Note: the PDK is modified. The flow below ran on IHP SG13G2 with a modified .lib file, in which the cells' delays, pin capacitances and power were randomly rescaled. The results are therefore not those of the original IHP SG13G2. The other PDK files (.lef, .gds, wire RC) are unchanged.

--- config.mk ---
export PLATFORM = ihp-sg13g2
export DESIGN_NAME = multi_sync_stretch
export DESIGN_NICKNAME = d
export VERILOG_FILES = /design/src/rtl/lib_sync_pkg.sv /design/src/rtl/multi_sync_stretch_chk.sv /design/src/rtl/sync_chain.sv /design/src/rtl/multi_sync_stretch.sv
export SDC_FILE = /design/constraint.sdc
export NUM_CORES = 1
export LEC_CHECK = 0
export BUFFER_PORTS_ARGS = -buffer_cell sg13g2_buf_2
export CAP_MARGIN = 20
export CORE_MARGIN = 20
export CORE_UTILIZATION = 35
export CTS_BUF_LIST = sg13g2_buf_4
export CTS_CLUSTER_SIZE = 4
export DETAILED_ROUTE_END_ITERATION = 10
export GPL_ROUTABILITY_DRIVEN = 0
export LIB_FILES = /design/modified/sg13g2_stdcell_typ_1p20V_25C.lib
export PLACE_DENSITY = 0.66
export SLEW_MARGIN = 20
export SYNTH_ARGS = -nofsm -noshare
export SYNTH_HDL_FRONTEND = slang
export SYNTH_SLANG_ARGS = --single-unit
--- constraint.sdc ---
create_clock -name sys_clk -period 1.8 [get_ports sys_clk]
set_clock_uncertainty 0.2 [all_clocks]
set_input_delay 0.09 -clock sys_clk [delete_from_list [all_inputs] [get_ports sys_clk]]
set_output_delay 0.09 -clock sys_clk [all_outputs]
set_load 0.01 [all_outputs]
--- src/rtl/lib_sync_pkg.sv ---
// Shared limits, defaults and helpers for the synchroniser / pulse-stretch library.
package lib_sync_pkg;

  localparam int NUM_CH_DEF      = 4;
  localparam int NUM_CH_MIN      = 1;
  localparam int NUM_CH_MAX      = 32;
  localparam int SYNC_STAGES_DEF = 2;
  localparam int SYNC_STAGES_MIN = 2;
  localparam int SYNC_STAGES_MAX = 4;
  localparam int STRETCH_LEN_DEF = 3;
  localparam int STRETCH_LEN_MIN = 1;
  localparam int STRETCH_LEN_MAX = 255;
  localparam int RETRIGGER_DEF   = 1;

  // What a synchronised rising edge does to the stretch counter.
  typedef enum logic [1:0] {
    EV_NONE   = 2'd0,
    EV_LOAD   = 2'd1,
    EV_RETRIG = 2'd2,
    EV_IGNORE = 2'd3
  } stretch_ev_e;

  function automatic int cnt_width(input int len);
    return $clog2(len + 32'sd1);
  endfunction

  function automatic stretch_ev_e stretch_event(input logic rise, input logic hit,
                                                input logic retrig);
    stretch_ev_e ev;
    if (!rise) begin
      ev = EV_NONE;
    end else if (!hit) begin
      ev = EV_LOAD;
    end else if (retrig) begin
      ev = EV_RETRIG;
    end else begin
      ev = EV_IGNORE;
    end
    return ev;
  endfunction

  function automatic logic params_in_range(input int num_ch, input int sync_stages,
                                           input int stretch_len, input int retrigger);
    return (num_ch >= NUM_CH_MIN) && (num_ch <= NUM_CH_MAX) &&
           (sync_stages >= SYNC_STAGES_MIN) && (sync_stages <= SYNC_STAGES_MAX) &&
           (stretch_len >= STRETCH_LEN_MIN) && (stretch_len <= STRETCH_LEN_MAX) &&
           ((retrigger == 32'sd0) || (retrigger == 32'sd1));
  endfunction

endpackage

--- src/rtl/multi_sync_stretch_chk.sv ---
// Invariant checker bound into multi_sync_stretch; pure observation, no outputs.
module multi_sync_stretch_chk
  import lib_sync_pkg::*;
#(
  parameter int NUM_CH      = NUM_CH_DEF,
  parameter int SYNC_STAGES = SYNC_STAGES_DEF,
  parameter int STRETCH_LEN = STRETCH_LEN_DEF,
  parameter int RETRIGGER   = RETRIGGER_DEF
) (
  input logic              clk,
  input logic              rst_n,
  input logic [NUM_CH-1:0] rise,
  input logic [NUM_CH-1:0] fall,
  input logic [NUM_CH-1:0] stretch,
  input logic              busy
);

  localparam logic PARAMS_OK = params_in_range(NUM_CH, SYNC_STAGES, STRETCH_LEN, RETRIGGER);
  localparam logic [NUM_CH-1:0] NONE = {NUM_CH{1'b0}};

  a_params:      assert property (@(posedge clk) PARAMS_OK);
  a_busy:        assert property (@(posedge clk) disable iff (!rst_n) busy == (|stretch));
  a_edge_excl:   assert property (@(posedge clk) disable iff (!rst_n) (rise & fall) == NONE);
  a_rise_single: assert property (@(posedge clk) disable iff (!rst_n) (rise & $past(rise)) == NONE);
  // A rise always starts or extends a stretch in the same cycle.
  a_rise_str:    assert property (@(posedge clk) disable iff (!rst_n) (rise & ~stretch) == NONE);

endmodule

--- src/rtl/sync_chain.sv ---
// Single-bit flop chain that brings an asynchronous level into the clk domain.
module sync_chain #(
  parameter int STAGES = 2
) (
  input  logic clk,
  input  logic rst_n,
  input  logic d,
  output logic q
);

  (* ASYNC_REG = "TRUE" *) logic [STAGES-1:0] sync_r;

  generate
    if (STAGES == 1) begin : g_one
      // Degenerate single-flop chain.
      always_ff @(posedge clk or negedge rst_n) begin
        if (!rst_n) begin
          sync_r <= 1'b0;
        end else begin
          sync_r <= d;
        end
      end
    end else begin : g_multi
      // Shift the input toward the MSB; the MSB is the synchronised level.
      always_ff @(posedge clk or negedge rst_n) begin
        if (!rst_n) begin
          sync_r <= {STAGES{1'b0}};
        end else begin
          sync_r <= {sync_r[STAGES-2:0], d};
        end
      end
    end
  endgenerate

  assign q = sync_r[STAGES-1];

endmodule

--- src/rtl/multi_sync_stretch.sv ---
// Per-channel CDC synchroniser with registered edge pulses, pulse stretcher and
// sticky overflow flag for rises that land on an active stretch.
module multi_sync_stretch
  import lib_sync_pkg::*;
#(
  parameter int NUM_CH      = NUM_CH_DEF,
  parameter int SYNC_STAGES = SYNC_STAGES_DEF,
  parameter int STRETCH_LEN = STRETCH_LEN_DEF,
  parameter int RETRIGGER   = RETRIGGER_DEF
) (
  input  logic              sys_clk,
  input  logic              rst_n,
  input  logic [NUM_CH-1:0] i_signal,
  input  logic [NUM_CH-1:0] i_clr_ovf,
  output logic [NUM_CH-1:0] o_sync,
  output logic [NUM_CH-1:0] o_rise,
  output logic [NUM_CH-1:0] o_fall,
  output logic [NUM_CH-1:0] o_stretch,
  output logic [NUM_CH-1:0] o_ovf,
  output logic              o_busy
);

  localparam int              CNT_W     = cnt_width(STRETCH_LEN);
  localparam logic [CNT_W-1:0] CNT_ZERO = {CNT_W{1'b0}};
  localparam logic [CNT_W-1:0] CNT_ONE  = CNT_W'(1'b1);
  localparam logic [CNT_W-1:0] CNT_LOAD = CNT_W'(STRETCH_LEN);
  localparam logic            RETRIG_EN = (RETRIGGER != 32'sd0);

  logic [NUM_CH-1:0] sync_s;
  logic [NUM_CH-1:0] stretch_nxt_s;
  logic              busy_r;

  genvar g;
  generate
    for (g = 0; g < NUM_CH; g++) begin : g_ch
      logic             prev_r;
      logic             rise_r;
      logic             fall_r;
      logic             stretch_r;
      logic             ovf_r;
      logic [CNT_W-1:0] cnt_r;
      logic [CNT_W-1:0] cnt_nxt_s;
      logic             rise_det_s;
      logic             fall_det_s;
      logic             ovf_hit_s;
      stretch_ev_e      ev_s;

      sync_chain #(.STAGES(SYNC_STAGES)) u_sync (
        .clk  (sys_clk),
        .rst_n(rst_n),
        .d    (i_signal[g]),
        .q    (sync_s[g])
      );

      assign rise_det_s = sync_s[g] & ~prev_r;
      assign fall_det_s = ~sync_s[g] & prev_r;
      // A count of 1 is the last stretch cycle, so a rise there chains seamlessly.
      assign ev_s       = stretch_event(rise_det_s, (cnt_r > CNT_ONE), RETRIG_EN);

      // Next stretch count and overflow hit for this channel.
      always_comb begin
        cnt_nxt_s = cnt_r;
        ovf_hit_s = 1'b0;
        case (ev_s)
          EV_LOAD: begin
            cnt_nxt_s = CNT_LOAD;
          end
          EV_RETRIG: begin
            cnt_nxt_s = CNT_LOAD;
            ovf_hit_s = 1'b1;
          end
          EV_IGNORE: begin
            cnt_nxt_s = cnt_r - CNT_ONE;
            ovf_hit_s = 1'b1;
          end
          EV_NONE: begin
            if (cnt_r != CNT_ZERO) begin
              cnt_nxt_s = cnt_r - CNT_ONE;
            end else begin
              cnt_nxt_s = CNT_ZERO;
            end
          end
          default: begin
            cnt_nxt_s = CNT_ZERO;
            ovf_hit_s = 1'b0;
          end
        endcase
      end

      // Channel state; o_stretch tracks the count being loaded so it rises with o_rise.
      always_ff @(posedge sys_clk or negedge rst_n) begin
        if (!rst_n) begin
          prev_r    <= 1'b0;
          rise_r    <= 1'b0;
          fall_r    <= 1'b0;
          cnt_r     <= CNT_ZERO;
          stretch_r <= 1'b0;
          ovf_r     <= 1'b0;
        end else begin
          prev_r    <= sync_s[g];
          rise_r    <= rise_det_s;
          fall_r    <= fall_det_s;
          cnt_r     <= cnt_nxt_s;
          stretch_r <= (cnt_nxt_s != CNT_ZERO);
          ovf_r     <= ovf_hit_s | (ovf_r & ~i_clr_ovf[g]);
        end
      end

      assign stretch_nxt_s[g] = (cnt_nxt_s != CNT_ZERO);
      assign o_rise[g]        = rise_r;
      assign o_fall[g]        = fall_r;
      assign o_stretch[g]     = stretch_r;
      assign o_ovf[g]         = ovf_r;
    end
  endgenerate

  // Busy is built from the next-state stretch bits so it lines up with o_stretch.
  always_ff @(posedge sys_clk or negedge rst_n) begin
    if (!rst_n) begin
      busy_r <= 1'b0;
    end else begin
      busy_r <= |stretch_nxt_s;
    end
  end

  assign o_sync = sync_s;
  assign o_busy = busy_r;

  multi_sync_stretch_chk #(
    .NUM_CH     (NUM_CH),
    .SYNC_STAGES(SYNC_STAGES),
    .STRETCH_LEN(STRETCH_LEN),
    .RETRIGGER  (RETRIGGER)
  ) u_chk (
    .clk    (sys_clk),
    .rst_n  (rst_n),
    .rise   (o_rise),
    .fall   (o_fall),
    .stretch(o_stretch),
    .busy   (o_busy)
  );

endmodule

--- ihp-sg13g2_excerpts/config.mk ---
# Some lines of ihp-sg13g2/config.mk
# A value set with ?= is a default, which the design's own settings replace.
export DONT_USE_CELLS += \
sg13g2_lgcp_1 \
sg13g2_sighold \
sg13g2_slgcp_1 \
sg13g2_dfrbp_2
export IO_PLACER_V ?= Metal2
export IO_PLACER_H ?= Metal3
export MIN_ROUTING_LAYER    ?= Metal2
export MAX_ROUTING_LAYER    ?= Metal5
--- ihp-sg13g2_excerpts/tech.lef ---
# Some lines of ihp-sg13g2/lef/sg13g2_tech.lef
LAYER Metal1
  TYPE ROUTING ;
  DIRECTION HORIZONTAL ;
  PITCH 0.42 ;
  WIDTH 0.16 ;
END Metal1
LAYER Metal2
  TYPE ROUTING ;
  DIRECTION VERTICAL ;
  PITCH 0.48 ;
  WIDTH 0.20 ;
END Metal2
LAYER Metal3
  TYPE ROUTING ;
  DIRECTION HORIZONTAL ;
  PITCH 0.42 ;
  WIDTH 0.20 ;
END Metal3
LAYER Metal4
  TYPE ROUTING ;
  DIRECTION VERTICAL ;
  PITCH 0.48 ;
  WIDTH 0.20 ;
END Metal4
LAYER Metal5
  TYPE ROUTING ;
  DIRECTION HORIZONTAL ;
  PITCH 0.42 ;
  WIDTH 0.20 ;
END Metal5
# Some lines of ihp-sg13g2/lef/sg13g2_stdcell.lef
SITE CoreSite
  CLASS CORE ;
  SIZE 0.48 BY 3.78 ;
END CoreSite
--- ihp-sg13g2_excerpts/setRC.tcl ---
# Some lines of ihp-sg13g2/setRC.tcl
# Resistance in kohm and capacitance in pF, per um of wire. Final timing uses extracted values instead.
set_layer_rc -layer Metal2 -resistance 2.53519E-03 -capacitance 1.69121E-04
set_layer_rc -layer Metal3 -resistance 1.54329E-03 -capacitance 1.82832E-04
set_layer_rc -layer Metal4 -resistance 6.31424E-04 -capacitance 1.66454E-04
set_layer_rc -layer Metal5 -resistance 6.84051E-04 -capacitance 8.57431E-05
set_wire_rc -signal -resistance 2.07259E-03 -capacitance 1.73072E-04
set_wire_rc -clock -resistance 2.48603E-03 -capacitance 1.44812E-04
--- ihp-sg13g2_excerpts/modified/cells.lib ---
/* modified .lib: these are not the original PDK's values */
/* An excerpt, not the whole library; the values are the modified ones that the flow read. It holds,
   for a selection of cell families, the type with the most instances after synthesis of run 1. Some
   cells of the worst setup path after synthesis of run 1 are included. Delay tables are given for
   some arcs of that path, cut to the rows and columns near its slews and loads. Further tables are
   examples, with their first few index points only. Other cells, attributes and tables are omitted.
   */
/* /design/modified/sg13g2_stdcell_typ_1p20V_25C.lib (modified) */
library (sg13g2_stdcell_typ_1p20V_25C) {
  delay_model : table_lookup;
  capacitive_load_unit (1,pf);
  leakage_power_unit : "1pW";
  time_unit : "1ns";
  voltage_unit : "1V";
  nom_voltage : 1.2;
  power_lut_template (POWER_7x7ds1) {
    variable_1 : input_transition_time;
    variable_2 : total_output_net_capacitance;
  }
  lu_table_template (TIMING_DELAY_7x7ds1) {
    variable_1 : input_net_transition;
    variable_2 : total_output_net_capacitance;
  }
  power_lut_template (passive_POWER_7x1ds1) {
    variable_1 : input_transition_time;
  }
  cell (sg13g2_a21o_1) {
    area : 12.7008;
    cell_leakage_power : 115.556;
    pin (X) {
      direction : "output";
      function : "((A1*A2)+B1)";
      timing () {
        related_pin : "A1";
        timing_sense : positive_unate;
        timing_type : combinational;
        cell_rise (TIMING_DELAY_7x7ds1) {
          index_1 ("0.0186, 0.0966, 0.174");
          index_2 ("0.001, 0.0234, 0.039");
          values ( \
            "0.0428074, 0.0802738, 0.103601", \
            "0.0618208, 0.0993533, 0.122669", \
            "0.0752955, 0.113423, 0.136757" \
          );
        }
      }
    }
    pin (A1) {
      direction : "input";
      capacitance : 0.00328827;
    }
    pin (A2) {
      direction : "input";
      capacitance : 0.00339688;
    }
    pin (B1) {
      direction : "input";
      capacitance : 0.00318427;
    }
  }
  cell (sg13g2_buf_1) {
    area : 7.2576;
    cell_leakage_power : 108.111;
    pin (X) {
      direction : "output";
      function : "A";
      timing () {
        related_pin : "A";
        timing_sense : positive_unate;
        timing_type : combinational;
        cell_rise (TIMING_DELAY_7x7ds1) {
          index_1 ("0.0186, 0.0966");
          index_2 ("0.001, 0.0234");
          values ( \
            "0.0303175, 0.0703421", \
            "0.0506143, 0.0910291" \
          );
        }
      }
      internal_power () {
        related_pin : "A";
        rise_power (POWER_7x7ds1) {
          index_1 ("0.0186, 0.0966");
          index_2 ("0.001, 0.0234");
          values ( \
            "0.00948594, 0.0101665", \
            "0.00903546, 0.00959332" \
          );
        }
      }
    }
    pin (A) {
      direction : "input";
      capacitance : 0.00237656;
    }
  }
  cell (sg13g2_dfrbpq_1) {
    area : 48.9888;
    cell_leakage_power : 418.623;
    pin (Q) {
      direction : "output";
      function : "IQ";
      timing () {
        related_pin : "CLK";
        timing_sense : non_unate;
        timing_type : rising_edge;
        cell_fall (TIMING_DELAY_7x7ds1) {
          index_1 ("0.0186, 0.0966");
          index_2 ("0.001, 0.0234");
          values ( \
            "0.106457, 0.144291", \
            "0.132407, 0.170329" \
          );
        }
      }
    }
    pin (CLK) {
      direction : "input";
      capacitance : 0.00337901;
      internal_power () {
        rise_power (passive_POWER_7x1ds1) {
          index_1 ("0.0186, 0.0966, 0.174");
          values ( \
            "0.0113782, 0.0109803, 0.0110075" \
          );
        }
      }
    }
    pin (D) {
      direction : "input";
      capacitance : 0.00173194;
    }
    pin (RESET_B) {
      direction : "input";
      capacitance : 0.00620573;
    }
    ff (IQ,IQN) {
      clear : "RESET_B'";
      clocked_on : "CLK";
      next_state : "D";
    }
  }
  cell (sg13g2_inv_1) {
    area : 5.4432;
    cell_leakage_power : 46.6224;
    pin (Y) {
      direction : "output";
      function : "!(A)";
      timing () {
        related_pin : "A";
        timing_sense : negative_unate;
        timing_type : combinational;
        cell_rise (TIMING_DELAY_7x7ds1) {
          index_1 ("0.0186, 0.0966, 0.174");
          index_2 ("0.001, 0.0234, 0.039");
          values ( \
            "0.0176856, 0.0730113, 0.110198", \
            "0.0342567, 0.109546, 0.148214", \
            "0.042535, 0.138486, 0.181664" \
          );
        }
      }
    }
    pin (A) {
      direction : "input";
      capacitance : 0.00252336;
    }
  }
  cell (sg13g2_nand2b_1) {
    area : 9.072;
    cell_leakage_power : 164.631;
    pin (Y) {
      direction : "output";
      function : "!(!A_N*B)";
      timing () {
        related_pin : "A_N";
        timing_sense : positive_unate;
        timing_type : combinational;
        cell_rise (TIMING_DELAY_7x7ds1) {
          index_1 ("0.0186, 0.0966");
          index_2 ("0.001, 0.0234");
          values ( \
            "0.0354211, 0.0799428", \
            "0.0580999, 0.10301" \
          );
        }
      }
      internal_power () {
        related_pin : "B";
        rise_power (POWER_7x7ds1) {
          index_1 ("0.0186, 0.0966, 0.174");
          index_2 ("0.001, 0.0234, 0.039");
          values ( \
            "0.00236301, 0.00254011, 0.00250981", \
            "0.00219568, 0.00238755, 0.00241549", \
            "0.00234649, 0.00231776, 0.00236009" \
          );
        }
      }
    }
    pin (A_N) {
      direction : "input";
      capacitance : 0.0019507;
    }
    pin (B) {
      direction : "input";
      capacitance : 0.00263207;
    }
  }
  cell (sg13g2_nor2b_2) {
    area : 12.7008;
    cell_leakage_power : 179.605;
    pin (Y) {
      direction : "output";
      function : "!(A+!B_N)";
      timing () {
        related_pin : "B_N";
        timing_sense : positive_unate;
        timing_type : combinational;
        cell_fall (TIMING_DELAY_7x7ds1) {
          index_1 ("0.0186, 0.0966");
          index_2 ("0.001, 0.0468, 0.078");
          values ( \
            "0.0686486, 0.127181, 0.162588", \
            "0.104703, 0.164265, 0.199738" \
          );
        }
      }
    }
    pin (A) {
      direction : "input";
      capacitance : 0.00669255;
    }
    pin (B_N) {
      direction : "input";
      capacitance : 0.00316295;
    }
  }
  cell (sg13g2_or2_1) {
    area : 9.072;
    cell_leakage_power : 67.788;
    pin (X) {
      direction : "output";
      function : "(A+B)";
      timing () {
        related_pin : "B";
        timing_sense : positive_unate;
        timing_type : combinational;
        cell_fall (TIMING_DELAY_7x7ds1) {
          index_1 ("0.0186, 0.0966");
          index_2 ("0.001, 0.0234");
          values ( \
            "0.047309, 0.0829373", \
            "0.0648874, 0.100992" \
          );
        }
      }
    }
    pin (A) {
      direction : "input";
      capacitance : 0.0025675;
    }
    pin (B) {
      direction : "input";
      capacitance : 0.002389;
    }
  }
  cell (sg13g2_or4_1) {
    area : 14.5152;
    pin (X) {
      direction : "output";
      function : "(A+B+C+D)";
      timing () {
        related_pin : "A";
        timing_sense : positive_unate;
        timing_type : combinational;
        cell_fall (TIMING_DELAY_7x7ds1) {
          index_1 ("0.0186, 0.0966, 0.174");
          index_2 ("0.001, 0.0234, 0.039");
          values ( \
            "0.102479, 0.150311, 0.172895", \
            "0.116881, 0.164701, 0.187681", \
            "0.127269, 0.175434, 0.198221" \
          );
        }
      }
    }
    pin (A) {
      direction : "input";
      capacitance : 0.00269136;
    }
    pin (B) {
      direction : "input";
      capacitance : 0.00259704;
    }
    pin (C) {
      direction : "input";
      capacitance : 0.00256297;
    }
    pin (D) {
      direction : "input";
      capacitance : 0.00247758;
    }
  }
}
(results with the modified .lib)
Word level (Yosys, flattened, before mapping)
Index checks and enable logic that the tools add are counted.
- input port bits: 10
- register bits after elaboration: 37
- bits in writable memories: 0
- memories: 0
- output and inout port bits: 21
- bits in read-only memories: 0
- latch bits: 0
- order comparisons: 4
- bitwise gates (word level): 28
- eq/ne operators: 12
- shifts and indexed selects: 0
- div/mod/pow operators: 0
- $add $sub $neg: 4
- multiply operators: 0
- reductions and logical operators: 21
- mux-type cells: 20
- operators by type and width (cell ; count):
    2-bit 2-to-1 mux ; 12
    2-bit case mux with 3 select lines ; 4
    2-bit equality test, second input constant ; 8
    2-bit nonzero test ; 8
    2-bit OR reduction ; 8
    1-bit bitwise AND ; 12
    1-bit NOT ; 12
    2-bit by 1-bit equality test with 1-bit output, second input constant ; 4
    2-bit by 1-bit > comparator with 1-bit output, second input constant ; 4
    2-bit logical NOT ; 4
    2-bit by 1-bit subtractor with 2-bit output, second input constant ; 4
    1-bit 2-to-1 mux ; 4
    1-bit OR ; 4
    4-bit OR reduction ; 1

Longest topological paths before layout
Gate-level depths: netlist of run 1.
- word-level depth: 8
- mapped depth: 3
- gate-level depth less buffers: 3

By module
A second synthesis of run 1 with hierarchy kept.
- cells, all modules: 90
- area total of the unflattened synthesis: 2276.9 um^2
- by module, submodules not included (module ; instances ; area an instance (um^2) ; seq. area each (um^2) ; cells each):
    multi_sync_stretch ; 1 ; 1885.0 ; 1420.7 ; 82
    sync_chain ; 4 ; 98.0 ; 98.0 ; 2

Worst setup path after synthesis of run 1
No wires, ideal clock.
- path kind: register to register
- start: reg g_ch[1].u_sync.sync_r[1]
- end: reg busy_r, in the netlist o_busy
- library setup time: 0.081 ns
- data required time: 1.519 ns
- data arrival time: 0.365 ns
- path slack: 1.153 ns
- period minus slack after synthesis: 0.647 ns
- stages on the path, launching flop included: 4
- cell sequence: dfrbpq_1 -> nor2b_2 -> or2_1 -> or4_1
- word-level cells in the longest chain between the ends: 7
- ends and longest elaborated chain (element ; RTL line ; text):
    start, declared ; sync_chain.sv:11 ; (* ASYNC_REG = "TRUE" *) logic [STAGES-1:0] sync_r;
    start signal, assigned ; sync_chain.sv:27 ; sync_r <= {STAGES{1'b0}};
    start signal, assigned ; sync_chain.sv:29 ; sync_r <= {sync_r[STAGES-2:0], d};
    1-bit bitwise AND (*) ; multi_sync_stretch.sv:55 ; assign rise_det_s = sync_s[g] & ~prev_r;
    named net g_ch[1].rise_det_s ; multi_sync_stretch.sv:43 ; logic rise_det_s;
    2-bit 2-to-1 mux (*) ; lib_sync_pkg.sv:30 ; if (!rise) begin
    2-bit equality test / 2-bit by 1-bit equality test with 1-bit output (equally long branches) ; multi_sync_stretch.sv:64 ; case (ev_s)
    2-bit OR reduction (no line) ; - ;
    2-bit case mux with 3 select lines (*) ; multi_sync_stretch.sv:64 ;
    2-bit nonzero test (*) ; multi_sync_stretch.sv:109 ; assign stretch_nxt_s[g] = (cnt_nxt_s != CNT_ZERO);
    named net stretch_nxt_s[1] ; multi_sync_stretch.sv:30 ; logic [NUM_CH-1:0] stretch_nxt_s;
    4-bit OR reduction (*) ; multi_sync_stretch.sv:122 ; busy_r <= |stretch_nxt_s;
    end signal, assigned ; multi_sync_stretch.sv:122 ;
    end, declared ; multi_sync_stretch.sv:31 ; logic busy_r;
Mark *: on every way through the listed nets, which the timed path passes. The rest lies on a longest branch.

Cells and area after synthesis of run 1, for the excerpt's cell types
- instances and area (library cell ; count ; total area (um^2)):
    dfrbpq_1 ; 37 ; 1812.6
    buf_1 ; 20 ; 145.2
    nand2b_1 ; 8 ; 72.6
    inv_1 ; 8 ; 43.5
    a21o_1 ; 4 ; 50.8
    nor2b_2 ; 4 ; 50.8
    or2_1 ; 4 ; 36.3
    or4_1 ; 1 ; 14.5
    other types (2) ; 8 ; 79.7
    all cells ; 94 ; 2306.0

Worst setup path after synthesis of run 1, arc by arc
No wires, ideal clock.
- path kind: register to register
- clock arrival at the launching flip-flop: 0.0000 ns
- arc by arc (library cell ; pins ; edge in and out ; input slew (ns) ; fanout ; load capacitance (pF) ; cell delay (ns)):
    dfrbpq_1 ; CLK -> Q ; rise -> fall ; 0.0000 ; 4 ; 0.0106 ; 0.1164
    nor2b_2 ; B_N -> Y ; fall -> fall ; 0.0289 ; 5 ; 0.0126 ; 0.0883
    or2_1 ; B -> X ; fall -> fall ; 0.0367 ; 2 ; 0.0044 ; 0.0568
    or4_1 ; A -> X ; fall -> fall ; 0.0178 ; 1 ; 0.0017 ; 0.1039
- data arrival time: 0.3655 ns
- data required time: 1.5185 ns
- path slack: 1.1530 ns

(results with the modified .lib)
==> results, run 1 <==
- Setup violations remaining at the end of the flow were counted as 0.
- The flow inserted 0 tap cells.
- After layout, the worst setup slack is 0.994 ns.
- The top cell type's share of synthesized area is 78.6%.
- The cell family contributing the most delay on the critical path is buffers and inverters.
- The post-synthesis cell type with the largest combined area is sg13g2_dfrbpq_1.
- The initial core utilization is 37.8%.
- Counting every net in the synthesized netlist gives 104.
- CTS placed an instance of sg13g2_buf_4 at the clock tree root.
- The sum of negative setup slack is 0 ns.
- The average instance in the mapped netlist occupies 24.5 sq um.
- The startpoint class of the critical path is an input pin.
- The ratio of cells with drive above 1 in the final layout is 32.9%.
- The number of input and output port buffers inserted is 30.
- The main combinational cell family by area after synthesis is simple AND/OR/NAND/NOR gates.
- The run finished, with violations left.
- The detailed-route via count is 670.
- In this run, distinct cell masters in the synthesized netlist total 10.
- Once placement finished, the instance area stood at 2470 sq um.
- The TritonCTS clock tree is built.
- The quantity of gates resized following cts is 0.
- The area of the mapped netlist is 2310 sq um.
- The pin count of the biggest net entering global routing is 9.
- The total inserted antenna cells is 0.
- Counting every instance in the synthesized netlist gives 94.
- Among all cell types in the netlist, the one instantiated most often is sg13g2_dfrbpq_1.
- The fraction of synthesized area in multiplexers is 0%.
- The register clock-pin slew on the reported worst setup and hold paths is 0.02 ns.
- The initialized floorplan defines 20 standard-cell rows.
- After detailed routing, the number of remaining DRC violations is 0.
- The largest incremental delay on the critical path is 0.21 ns.
- The post-synthesis share of cell area spent on and, or, nand and nor gates is 9.13%.
- The total power is 1.97 mW.
- In the post-synthesis netlist, the biggest area contributors are sg13g2_dfrbpq_1 79%, sg13g2_buf_1 6.3%, sg13g2_nand2b_1 3.1%, sg13g2_a21o_1 2.2%, sg13g2_nor2b_2 2.2%.
- Timing would allow up to 1240 MHz.
- The wire length of the first global-routing pass is 4.92 mm.
- Traced cell by cell, the critical path runs through dlygate4sd3_1 -> buf_2 -> buf_1 -> buf_1.
- The clock passes through at most 2 buffers.
- The worst slew slack as a fraction of its limit is 93.7%.
- The data arrival time of the critical path is 0.62 ns.
- The number of DRC violations after detailed-routing iteration 0 is 18.
- The finished cells cover 2950 sq um.
- The final net count is 149.
- The worst-path maximum fanout is 8.
- The min-delay analysis places its worst path in the category reg -> reg.
- Before CTS, the worst setup slack after placement is 1.07 ns.
- The buffers plus inverters on the worst setup path is 4.
- Across all hold checks on the routed design, the worst slack comes to -0.00213 ns.
- Counting the fill cells in the layout gives 344.
- The clock net sink count is 37.
- The routed wire length per instance is 22.7 um.
- The core footprint is 6100 sq um.
- The initial antenna violation count is 0.
- The global-route total usage across every layer is 3.30%.
- 31 I/O pins were placed.
- For the pin with the worst max-slew slack, the measured transition is 0.157 ns.
- Once detail routing completed, the nets flagged for antenna violations numbered 0.
- The via count of the first global-routing pass was 765.
- Clock tree synthesis inserted a total of 9 buffers.
- The layout overhead on the synthesized area is 28.1%.
- The synthesized netlist devotes 4.08% of its cell area to compound gates.
- The max-fanout violation count is 0.
- The total overflow left after global routing is 0.
- The final max-slew violation count is 0.
- The synthesized netlist devotes 0% of its cell area to XOR and XNOR gates.
- Measured along the x axis, the die boundary spans 121 um.
- The power density normalized to cell area is 668 nW/um^2.
- For this run, the number of Yosys warnings is 1.
- Of the synthesized area, sequential elements account for 78.6%.
- The final reports fail on negative hold slack.
- By count the netlist is led by 37 x sg13g2_dfrbpq_1, 20 x sg13g2_buf_1, 8 x sg13g2_inv_1, 8 x sg13g2_nand2b_1.
- The final layout contains routed wiring with a total length of 3.18 mm.
- The final hold violation count is 2.
- For this design the static power due to leakage is 189 nW.
- The floorplan step set the die height to 121 um.
- The area of the die is 14700 sq um.
- The element type at the critical path end is an async pin.
- The worst supply voltage drop on vdd is 4.28 mV.
- Setup repair after global routing left no endpoint under its margin.
- Subtracting the final worst setup slack from the clock period gives 0.806 ns.
- The most common flop cell mapped by yosys is sg13g2_dfrbpq_1.
- Detailed placement finished with a half-perimeter wire length of 2.32 mm.
- Clock latency on the worst-skew pair, taken at its later pin, is 0.12 ns.
- The synthesized design contains 37 register bits.
- The detail-routed via count per cell is 4.79.
- Dividing the final minimum period by the clock period gives 44.8%.
- The most common cell type on the critical path is sg13g2_buf_1.
- The H-tree was split into 3 levels.
- Across the run, the number of max-cap violations was 0.
- The required time at the endpoint of the critical path is 1.61 ns.
- The pre-antenna-repair detailed-routing pass consisted of 3 iterations.
- The class of the most critical setup path is in -> async.
- The largest individual stage delay along the critical path comes from the cell sg13g2_dlygate4sd3_1.
worst reg2reg max path, delay by kind of cell, from the launching register on:
family | cells | stage delay [ns]
flip-flops | 1 | 0.13
buffers and inverters | 1 | 0.24
AND/OR/NAND/NOR | 1 | 0.05
flip-flops by register name (all words and copies together), names as in the netlist:
| name | cells |
|---|---|
| g_ch.prev_r | 4 |
| g_ch.fall_r | 4 |
| g_ch.stretch_r | 4 |
| o_busy | 1 |
| g_ch.ovf_r | 4 |
| g_ch.cnt_r | 8 |
| g_ch.u_sync.sync_r | 8 |
| g_ch.rise_r | 4 |
worst paths after layout:
path	start	cells after the start	endpoint	slack (ns)
min reg2reg	g_ch[0].cnt_r[0]$_DFF_PN0_	1	g_ch[0].cnt_r[1]$_DFF_PN0_	-0.002
min in group asynchronous	rst_n	2	g_ch[3].prev_r$_DFF_PN0_	0.12
max	rst_n	4	g_ch[1].stretch_r$_DFF_PN0_	0.99
max reg2reg	g_ch[3].u_sync.sync_r[1]$_DFF_PN0_	2	g_ch[3].fall_r$_DFF_PN0_	1.11
min	g_ch[0].cnt_r[0]$_DFF_PN0_	1	g_ch[0].cnt_r[1]$_DFF_PN0_	-0.002
max in group sys_clk	g_ch[3].u_sync.sync_r[1]$_DFF_PN0_	2	g_ch[3].fall_r$_DFF_PN0_	1.11
through the flow:
step | std cells | utilization (%)
detailed placement | 109 | 40.5
global route | 140 | 48.5
floorplan | 94 | -
global placement | 109 | 40.5
CTS | 140 | 48.5
finish | 140 | 48.5
kinds of logic (layout without fill, tap and decap cells):
group,after synthesis,in the layout
AND/OR/NAND/NOR,21,21
flip-flops,37,37
AO/OA/AOI/OAI,8,8
buffers and inverters,28,74
power by group:
part           total (mW)  internal, mW  switching [mW]
registers            1.22          1.20          0.0181
clock network       0.600         0.405           0.195
logic               0.153         0.108          0.0452
total                1.97          1.71           0.258
layout make-up:
type                            count  area [sq um]  share of cell area [%]
Timing Repair Buffer               54           619                    20.9
Inverter                            8          43.5                    1.47
Clock buffer                       12           174                    5.90
Multi-Input combinational cell     29           305                    10.3
Sequential cell                    37          1810                    61.4
layer usage:
| layer | GRT usage [%] | wire (um) |
|---|---|---|
| Metal3 | 5.28 | 1350 |
| Metal4 | 0 | 0 |
| Metal2 | 8.26 | 1830 |
| Metal5 | 0 | 0 |
timing repair:
action | CTS | global route
endpoints found under the hold margin | 24 | 0
setup buffers | 0 | 0
endpoints found under the setup margin | 0 | 0
hold buffers | 19 | 0
cells in the final DEF, fill, tap and decap left out:
master                synthesis  layout
sg13g2_or4_1                  1       1
sg13g2_buf_2                  0      30
sg13g2_dfrbpq_1              37      37
sg13g2_nor2b_1                4       4
sg13g2_dlygate4sd3_1          0      19
sg13g2_buf_1                 20       5
sg13g2_nor2b_2                4       4
sg13g2_buf_4                  0      12
sg13g2_inv_1                  8       8
sg13g2_nand2b_1               8       8
sg13g2_a21o_1                 4       4
sg13g2_a22oi_1                4       4
sg13g2_or2_1                  4       4
No activity file was read; power rests on OpenSTA's default activity.
==> inputs of run 2 (changes only) <==
==> constraint.sdc (replaced) <==
create_clock -name sys_clk -period 0.8 [get_ports sys_clk]
set_clock_uncertainty 0.2 [all_clocks]
set_input_delay 0.04 -clock sys_clk [delete_from_list [all_inputs] [get_ports sys_clk]]
set_output_delay 0.04 -clock sys_clk [all_outputs]
set_load 0.01 [all_outputs]
(results with the modified .lib)
==> run 2 against run 1 <==
Net effect:
- the flow now finishes without violations
- flip-flop and latch count unchanged
- largest power group unchanged
- combinational power increased by 140%
- clock power increased by 130%
==> results, run 2 (synthesis gave the netlist of run 1 again) <==
- The max capacitance violation total is 0 (unchanged).
- The path category of the worst min-delay check is reg -> reg (unchanged).
- The count of standard-cell rows is 20 (unchanged).
- The core footprint came to 6100 sq um (unchanged).
- The detailed-route via count is 754 (was 670).
- The max-fanout violation count is 0 (unchanged).
- The class of the most critical setup path is reg -> reg (was in -> async).
- The required time at the endpoint of the critical path is 0.64 ns (was 1.61 ns).
- The worst slew slack as a fraction of its limit came to 93.8% (was 93.7%).
- The number of DRC violations after detailed-routing iteration 0 is 29 (was 18).
- The detail-routed via count per cell was 5.16 (was 4.79).
- The post-layout instance count excluding filler cells was 146 (was 140).
- The register clock-pin slew on the reported worst setup and hold paths is 0.03 ns (was 0.02 ns).
- The sum of overflow across all layers after global routing is 0 (unchanged).
- The TritonCTS clock tree was built (unchanged).
- The final max-slew violation count is 0 (unchanged).
- The initial antenna violation count was 0 (unchanged).
- Result of the run: finished, final reports clean (was finished, violations left).
- Largest registers: g_ch.cnt_r x8, g_ch.u_sync.sync_r x8 (unchanged).
- The most common library cell in the layout ignoring fill and taps is sg13g2_dfrbpq_1 (unchanged).
- The element type at the critical path end was a register (was async pin).
- The deepest clock path buffer count is 2 (unchanged).
- Unrepaired setup endpoints after global routing: false (unchanged).
- The via count of the first global-routing pass came to 833 (was 765).
- The number of well taps is 0 (unchanged).
- The number of input and output port buffers inserted is 30 (unchanged).
- The routed wire length per instance was 24.3 um (was 22.7 um).
- The wire length of the first global-routing pass is 5.57 mm (was 4.92 mm).
- The minimum clock period after layout is 0.707 ns.
- The first-pass iteration count of the detailed router is 4 (was 3).
- The HPWL reported at the end of detailed placement is 2.43 mm (was 2.32 mm).
- The number of cell instances on the worst register-to-register path is 2 (unchanged).
- The worst-path maximum fanout was 3 (was 8).
- The pin count of the biggest net entering global routing was 9 (unchanged).
- The number of placed cells counting well taps is 111 (was 109).
- The final hold violation count is 0 (was 2).
- The slew of the pin with the lowest slew margin is 0.156 ns (was 0.157 ns).
- The worst supply voltage drop on vdd is 9.50 mV (was 4.28 mV).
- In the finished design, the share of the clock period the worst path needs comes to 88.4%.
- The number of remaining DRC errors was 0 (unchanged).
- The number of failing setup endpoints in the final timing report is 0 (unchanged).
- The ratio of cells with drive above 1 in the final layout is 31.5% (was 32.9%).
- The count of pins on the block boundary is 31 (unchanged).
- The number of buffers inserted during clock tree synthesis came to 9 (unchanged).
- The area of the die is 14700 sq um (unchanged).
- The total inserted antenna cells is 0 (unchanged).
- The die outline width was 121 um (unchanged).
- The cell depth of the worst hold path is 1 (unchanged).
- The leakage power came to 188 nW (was 189 nW).
- The clock net sink count is 37 (unchanged).
- The quantity of gates resized following cts is 0 (unchanged).
- The H-tree depth is 3 (unchanged).
- The clock root buffer is sg13g2_buf_4 (unchanged).
- The global-route total usage across every layer is 3.74% (was 3.30%).
- The total power came to 4.47 mW (was 1.97 mW).
- The data arrival time of the critical path is 0.55 ns (was 0.62 ns).
- The final net count is 155 (was 149).
- The y dimension of the die is 121 um (unchanged).
- The number of antenna-violating nets in the routed design came to 0 (unchanged).
- The sum of negative setup slack is 0 ns (unchanged).
- The fmax is 1410 MHz.
- The layout overhead on the synthesized area is 31.6% (was 28.1%).
- Commonest non-fill, non-tap cells in the layout: 37 x sg13g2_dfrbpq_1, 30 x sg13g2_buf_2, 23 x sg13g2_dlygate4sd3_1 (was 37 x sg13g2_dfrbpq_1, 30 x sg13g2_buf_2, 19 x sg13g2_dlygate4sd3_1).
- The power density normalized to cell area was 1470 nW/um^2 (was 668 nW/um^2).
- The clock network latency to the later pin of the worst-skew pair is 0.13 ns (was 0.12 ns).
- The post-detailed-routing wire length is 3.55 mm (was 3.18 mm).
- The startpoint class of the critical path is a register (was input pin).
- The initial core utilization is 37.8% (unchanged).
run 2: cell types whose count changed in the layout (fill, tap and decap cells not counted), sizes merged:
| cell | change |
|---|---|
| buf | +2 |
| dlygate4sd3 | +4 |
run 2: layer usage:
| metal | routed length [um] | vias to the layer above | part of all wire [%] | GRT usage [%] |
|---|---|---|---|---|
| Metal5 | 0 | - | 0 | 0 |
| Metal4 | 0 | 0 | 0 | 0 |
| Metal3 | 1480 | 0 | 42 | 5.68 |
| Metal2 | 2080 | 343 | 58 | 9.81 |
| Metal1 | - | 411 | - | - |
run 2: worst paths after layout:
path	slack (ns)	startpoint	to
worst max-delay path	0.09	g_ch[2].u_sync.sync_r[1]$_DFF_PN0_	g_ch[2].fall_r$_DFF_PN0_
worst min-delay path	0.0005	g_ch[3].prev_r$_DFF_PN0_	g_ch[3].rise_r$_DFF_PN0_
worst max register to register	0.09	g_ch[2].u_sync.sync_r[1]$_DFF_PN0_	g_ch[2].fall_r$_DFF_PN0_
worst min register to register	0.0005	g_ch[3].prev_r$_DFF_PN0_	g_ch[3].rise_r$_DFF_PN0_
max in group asynchronous	0.14	rst_n	g_ch[1].rise_r$_DFF_PN0_
min in group asynchronous	0.08	rst_n	g_ch[2].u_sync.sync_r[0]$_DFF_PN0_
run 2: report_power, final:
| part | internal (mW) | switching [mW] | total [mW] |
|---|---|---|---|
| Clock | 0.911 | 0.447 | 1.36 |
| Sequential | 2.70 | 0.0411 | 2.74 |
| Combinational | 0.264 | 0.108 | 0.372 |
| Total | 3.88 | 0.596 | 4.47 |
run 2: cell type report:
type,instances,area [sq um]
clock buffer,12,174
fill,322,3060
inverter,8,43.5
multi-input combinational,29,305
sequential,37,1810
timing repair buffer,60,699
run 2: repair_timing:
| action | 4_1_cts | 5_1_grt |
|---|---|---|
| hold endpoints to repair | 36 | 0 |
| hold buffers | 23 | 0 |
| setup buffers | 0 | 0 |
run 2: worst max-delay path: stages (launching register included):
cell and delay [ns]:
sg13g2_dfrbpq_1 0.13, sg13g2_dlygate4sd3_1 0.25, sg13g2_nor2b_1 0.05
run 2: stage by stage:
| stage | utilization (%) | hold WS (ns) | worst slack [ns] | instance area (sq um) |
|---|---|---|---|---|
| detailed placement | 40.7 | -0.102 | 0.122 | 2480 |
| global placement | 40.7 | -0.102 | 0.138 | 2480 |
| global route | 49.8 | 0.00726 | 0.0539 | 3030 |
| CTS | 49.8 | 0.000758 | 0.103 | 3030 |
| finish | 49.8 | 0.000528 | 0.0927 | 3030 |
| floorplan | - | -0.138 | 0.153 | 2310 |
==> inputs of run 3 (changes only) <==
--- a/config.mk
+++ b/config.mk
@@ -13,6 +13,7 @@
 export CTS_CLUSTER_SIZE = 4
 export DETAILED_ROUTE_END_ITERATION = 10
 export GPL_ROUTABILITY_DRIVEN = 0
+export HOLD_SLACK_MARGIN = 0.02
 export LIB_FILES = /design/modified/sg13g2_stdcell_typ_1p20V_25C.lib
 export PLACE_DENSITY = 0.66
 export SLEW_MARGIN = 20
(results with the modified .lib)
==> run 3 against run 2 <==
Net effect:
- cell count increased by 16%
- hold slack barely moved
- cell area is 11% higher
- combinational power is 44% higher
- flip-flop and latch count stayed put
- maximum frequency decreased by 8.9%
- first-iteration DRC count is 3.4% lower
- sequential power is essentially flat
- sequential share of layout area down 6.1 points
- count of clock-buffer cells in the layout did not move
- largest power group unchanged
==> results, run 3 (synthesis gave the netlist of run 1 again) <==
- The data arrival time of the critical path was 0.62 ns (was 0.55 ns).
- The amount of wire on Metal4 after detailed routing is 56 um (was 0 um).
- The routed wire length per instance is 23.6 um (was 24.3 um).
- The sum of overflow across all layers after global routing is 0 (unchanged).
- The layout filler cell count is 303 (was 322).
- The fmax is 1290 MHz (was 1410 MHz).
- The number of buffers inserted during clock tree synthesis is 9 (unchanged).
- The HPWL reported at the end of detailed placement came to 2.43 mm (unchanged).
- The startpoint class of the critical path is a register (unchanged).
- The buffers plus inverters on the worst setup path is 1 (unchanged).
- The via count of the first global-routing pass came to 930 (was 833).
- The largest incremental delay on the critical path is 0.23 ns (was 0.25 ns).
- Commonest non-fill, non-tap cells in the layout: 42 x sg13g2_dlygate4sd3_1, 37 x sg13g2_dfrbpq_1, 30 x sg13g2_buf_2 (was 37 x sg13g2_dfrbpq_1, 30 x sg13g2_buf_2, 23 x sg13g2_dlygate4sd3_1).
- The wire length of the first global-routing pass is 6.31 mm (was 5.57 mm).
- The count of standard-cell rows is 20 (unchanged).
- The number of antenna-violating nets in the routed design is 0 (unchanged).
- The worst supply voltage drop on vdd is 11.2 mV (was 9.50 mV).
- The cell depth of the worst hold path is 1 (unchanged).
- The max capacitance violation total is 0 (unchanged).
- The required time at the endpoint of the critical path came to 0.65 ns (was 0.64 ns).
- The wire length on Metal2 is 2.38 mm (was 2.08 mm).
- The register clock-pin slew on the reported worst setup and hold paths is 0.03 ns (about the same).
- The endpoint of the lowest-slack register-to-register path is o_busy$_DFF_PN0_ (was g_ch[2].fall_r$_DFF_PN0_).
- The cell with the biggest individual delay on the critical path is sg13g2_dlygate4sd3_1 (unchanged).
- The detail-routed via count per cell was 5.05 (was 5.16).
- The TritonCTS clock tree is built (unchanged).
- The most common library cell in the layout ignoring fill and taps is sg13g2_dlygate4sd3_1 (was sg13g2_dfrbpq_1).
- The final net count came to 179 (was 155).
- The beginning of the worst register-to-register path is g_ch[0].cnt_r[1]$_DFF_PN0_ (was g_ch[2].u_sync.sync_r[1]$_DFF_PN0_).
- Sequence of cells on the critical path: dlygate4sd3_1 -> or2_1 -> or4_1 (was dlygate4sd3_1 -> nor2b_1).
- The core footprint came to 6100 sq um (unchanged).
- The H-tree depth is 3 (unchanged).
- The fraction of the cycle the final worst path needs is 97.1% (was 88.4%).
- Largest registers: g_ch.cnt_r x8, g_ch.u_sync.sync_r x8 (unchanged).
- Result of the run: finished, final reports clean (unchanged).
- The element type at the critical path end is a register (unchanged).
- The cell family contributing the most delay on the critical path is buffers and inverters (unchanged).
- The total inserted antenna cells came to 0 (unchanged).
- The area of the die is 14700 sq um (unchanged).
- The leakage power is 177 nW (was 188 nW).
- The post-detailed-routing wire length is 4.01 mm (was 3.55 mm).
- The number of DRC violations after detailed-routing iteration 0 came to 28 (was 29).
- The global-route total usage across every layer is 4.19% (was 3.74%).
- Unrepaired setup endpoints after global routing: false (unchanged).
- The quantity of gates resized following cts is 0 (unchanged).
- The number of placed cells counting well taps came to 111 (unchanged).
- The number of failing setup endpoints in the final timing report is 0 (unchanged).
- The worst slew slack as a fraction of its limit came to 93.7% (was 93.8%).
- The final hold violation count is 0 (unchanged).
- The pin count of the biggest net entering global routing is 9 (unchanged).
- The number of cell instances on the worst register-to-register path is 3 (was 2).
- The post-layout instance count excluding filler cells is 170 (was 146).
- The power density normalized to cell area is 1370 nW/um^2 (was 1470 nW/um^2).
- The number of input and output port buffers inserted came to 30 (unchanged).
- The y dimension of the die was 121 um (unchanged).
- The detailed-route via count is 859 (was 754).
- The ratio of cells with drive above 1 in the final layout is 27.1% (was 31.5%).
- The max-fanout violation count is 0 (unchanged).
- The clock net sink count is 37 (unchanged).
- The top routing layer in use is Metal4 (was Metal3).
- The clock root buffer is sg13g2_buf_4 (unchanged).
- The minimum clock period after layout was 0.777 ns (was 0.707 ns).
- The sum of negative setup slack is 0 ns (unchanged).
- The number of remaining DRC errors is 0 (unchanged).
- The clock network latency to the later pin of the worst-skew pair was 0.13 ns (about the same).
- The die outline width was 121 um (unchanged).
- The path category of the worst min-delay check is reg -> reg (unchanged).
- The worst-path maximum fanout is 2 (was 3).
- The layout overhead on the synthesized area was 46.6% (was 31.6%).
- The final max-slew violation count is 0 (unchanged).
- The first-pass iteration count of the detailed router is 4 (unchanged).
- The initial antenna violation count is 0 (unchanged).
- The detailed-routed wire length on Metal3 is 1.58 mm (was 1.48 mm).
- The number of well taps is 0 (unchanged).
- The initial core utilization is 37.8% (unchanged).
- The count of pins on the block boundary is 31 (unchanged).
- The class of the most critical setup path is reg -> reg (unchanged).
- The source of the worst hold timing path is g_ch[1].cnt_r[1]$_DFF_PN0_ (was g_ch[3].prev_r$_DFF_PN0_).
- The setup slack on the worst flop-to-flop path is 0.02 ns (was 0.09 ns).
- The slew of the pin with the lowest slew margin is 0.157 ns (was 0.156 ns).
- The worst hold path endpoint is g_ch[1].stretch_r$_DFF_PN0_ (was g_ch[3].rise_r$_DFF_PN0_).
- The deepest clock path buffer count was 2 (unchanged).
==> run 3: final cells by class <==
| cell class | instances | area, sq um | area share (%) |
|---|---|---|---|
| sequential | 37 | 1810 | 53.6 |
| timing repair buffer | 84 | 1050 | 30.9 |
| clock buffer | 12 | 174 | 5.15 |
| multi-input combinational | 29 | 305 | 9.02 |
| inverter | 8 | 43.5 | 1.29 |
==> run 3: what timing repair did <==
item                                    CTS  global route
hold buffers                             43             1
setup buffers                             0             5
endpoints found under the hold margin    54             1
endpoints found under the setup margin    0             5
==> run 3: metal layers <==
layer,global-route usage (%),vias up
Metal1,-,458
Metal4,0,0
Metal5,0,-
Metal2,11.5,387
Metal3,5.96,14
==> run 3: worst max-delay path by stage <==
stage | startpoint | endpoint | slack [ns] | cells past startpoint
3_3_place_gp | g_ch[1].u_sync.sync_r[1]$_DFF_PN0_ | o_busy$_DFF_PN0_ | 0.14 | 3
5_1_grt | g_ch[0].prev_r$_DFF_PN0_ | g_ch[0].fall_r$_DFF_PN0_ | 0.008 | 2
6_report | g_ch[0].cnt_r[1]$_DFF_PN0_ | o_busy$_DFF_PN0_ | 0.02 | 3
2_1_floorplan | g_ch[1].u_sync.sync_r[1]$_DFF_PN0_ | o_busy$_DFF_PN0_ | 0.15 | 3
4_1_cts | g_ch[2].cnt_r[1]$_DFF_PN0_ | o_busy$_DFF_PN0_ | 0.002 | 3
3_5_place_dp | g_ch[1].u_sync.sync_r[1]$_DFF_PN0_ | o_busy$_DFF_PN0_ | 0.12 | 3
==> run 3: worst register-to-register path, delay by kind of cell, from the launching register on <==
family	cells	stage delay [ns]
AND/OR/NAND/NOR	2	0.15
buffers and inverters	1	0.23
flip-flops	1	0.11
==> run 3: through the flow <==
step | utilization, % | instance area [sq um] | hold WS, ns | setup WS, ns | power (mW)
2_1_floorplan | - | 2310 | -0.138 | 0.153 | 2.89
3_3_place_gp | 40.7 | 2480 | -0.102 | 0.138 | 3.01
3_5_place_dp | 40.7 | 2480 | -0.102 | 0.122 | 3.02
4_1_cts | 55.1 | 3360 | 0.0111 | 0.00236 | 4.65
5_1_grt | 55.4 | 3380 | 0.0258 | 0.00820 | 4.76
6_report | 55.4 | 3380 | 0.000864 | 0.0234 | 4.64
==> run 3: report_power, final <==
group / total [mW] / switching (mW) / internal, mW
Clock: 1.37 / 0.461 / 0.912
Sequential: 2.74 / 0.0355 / 2.70
Combinational: 0.534 / 0.131 / 0.403
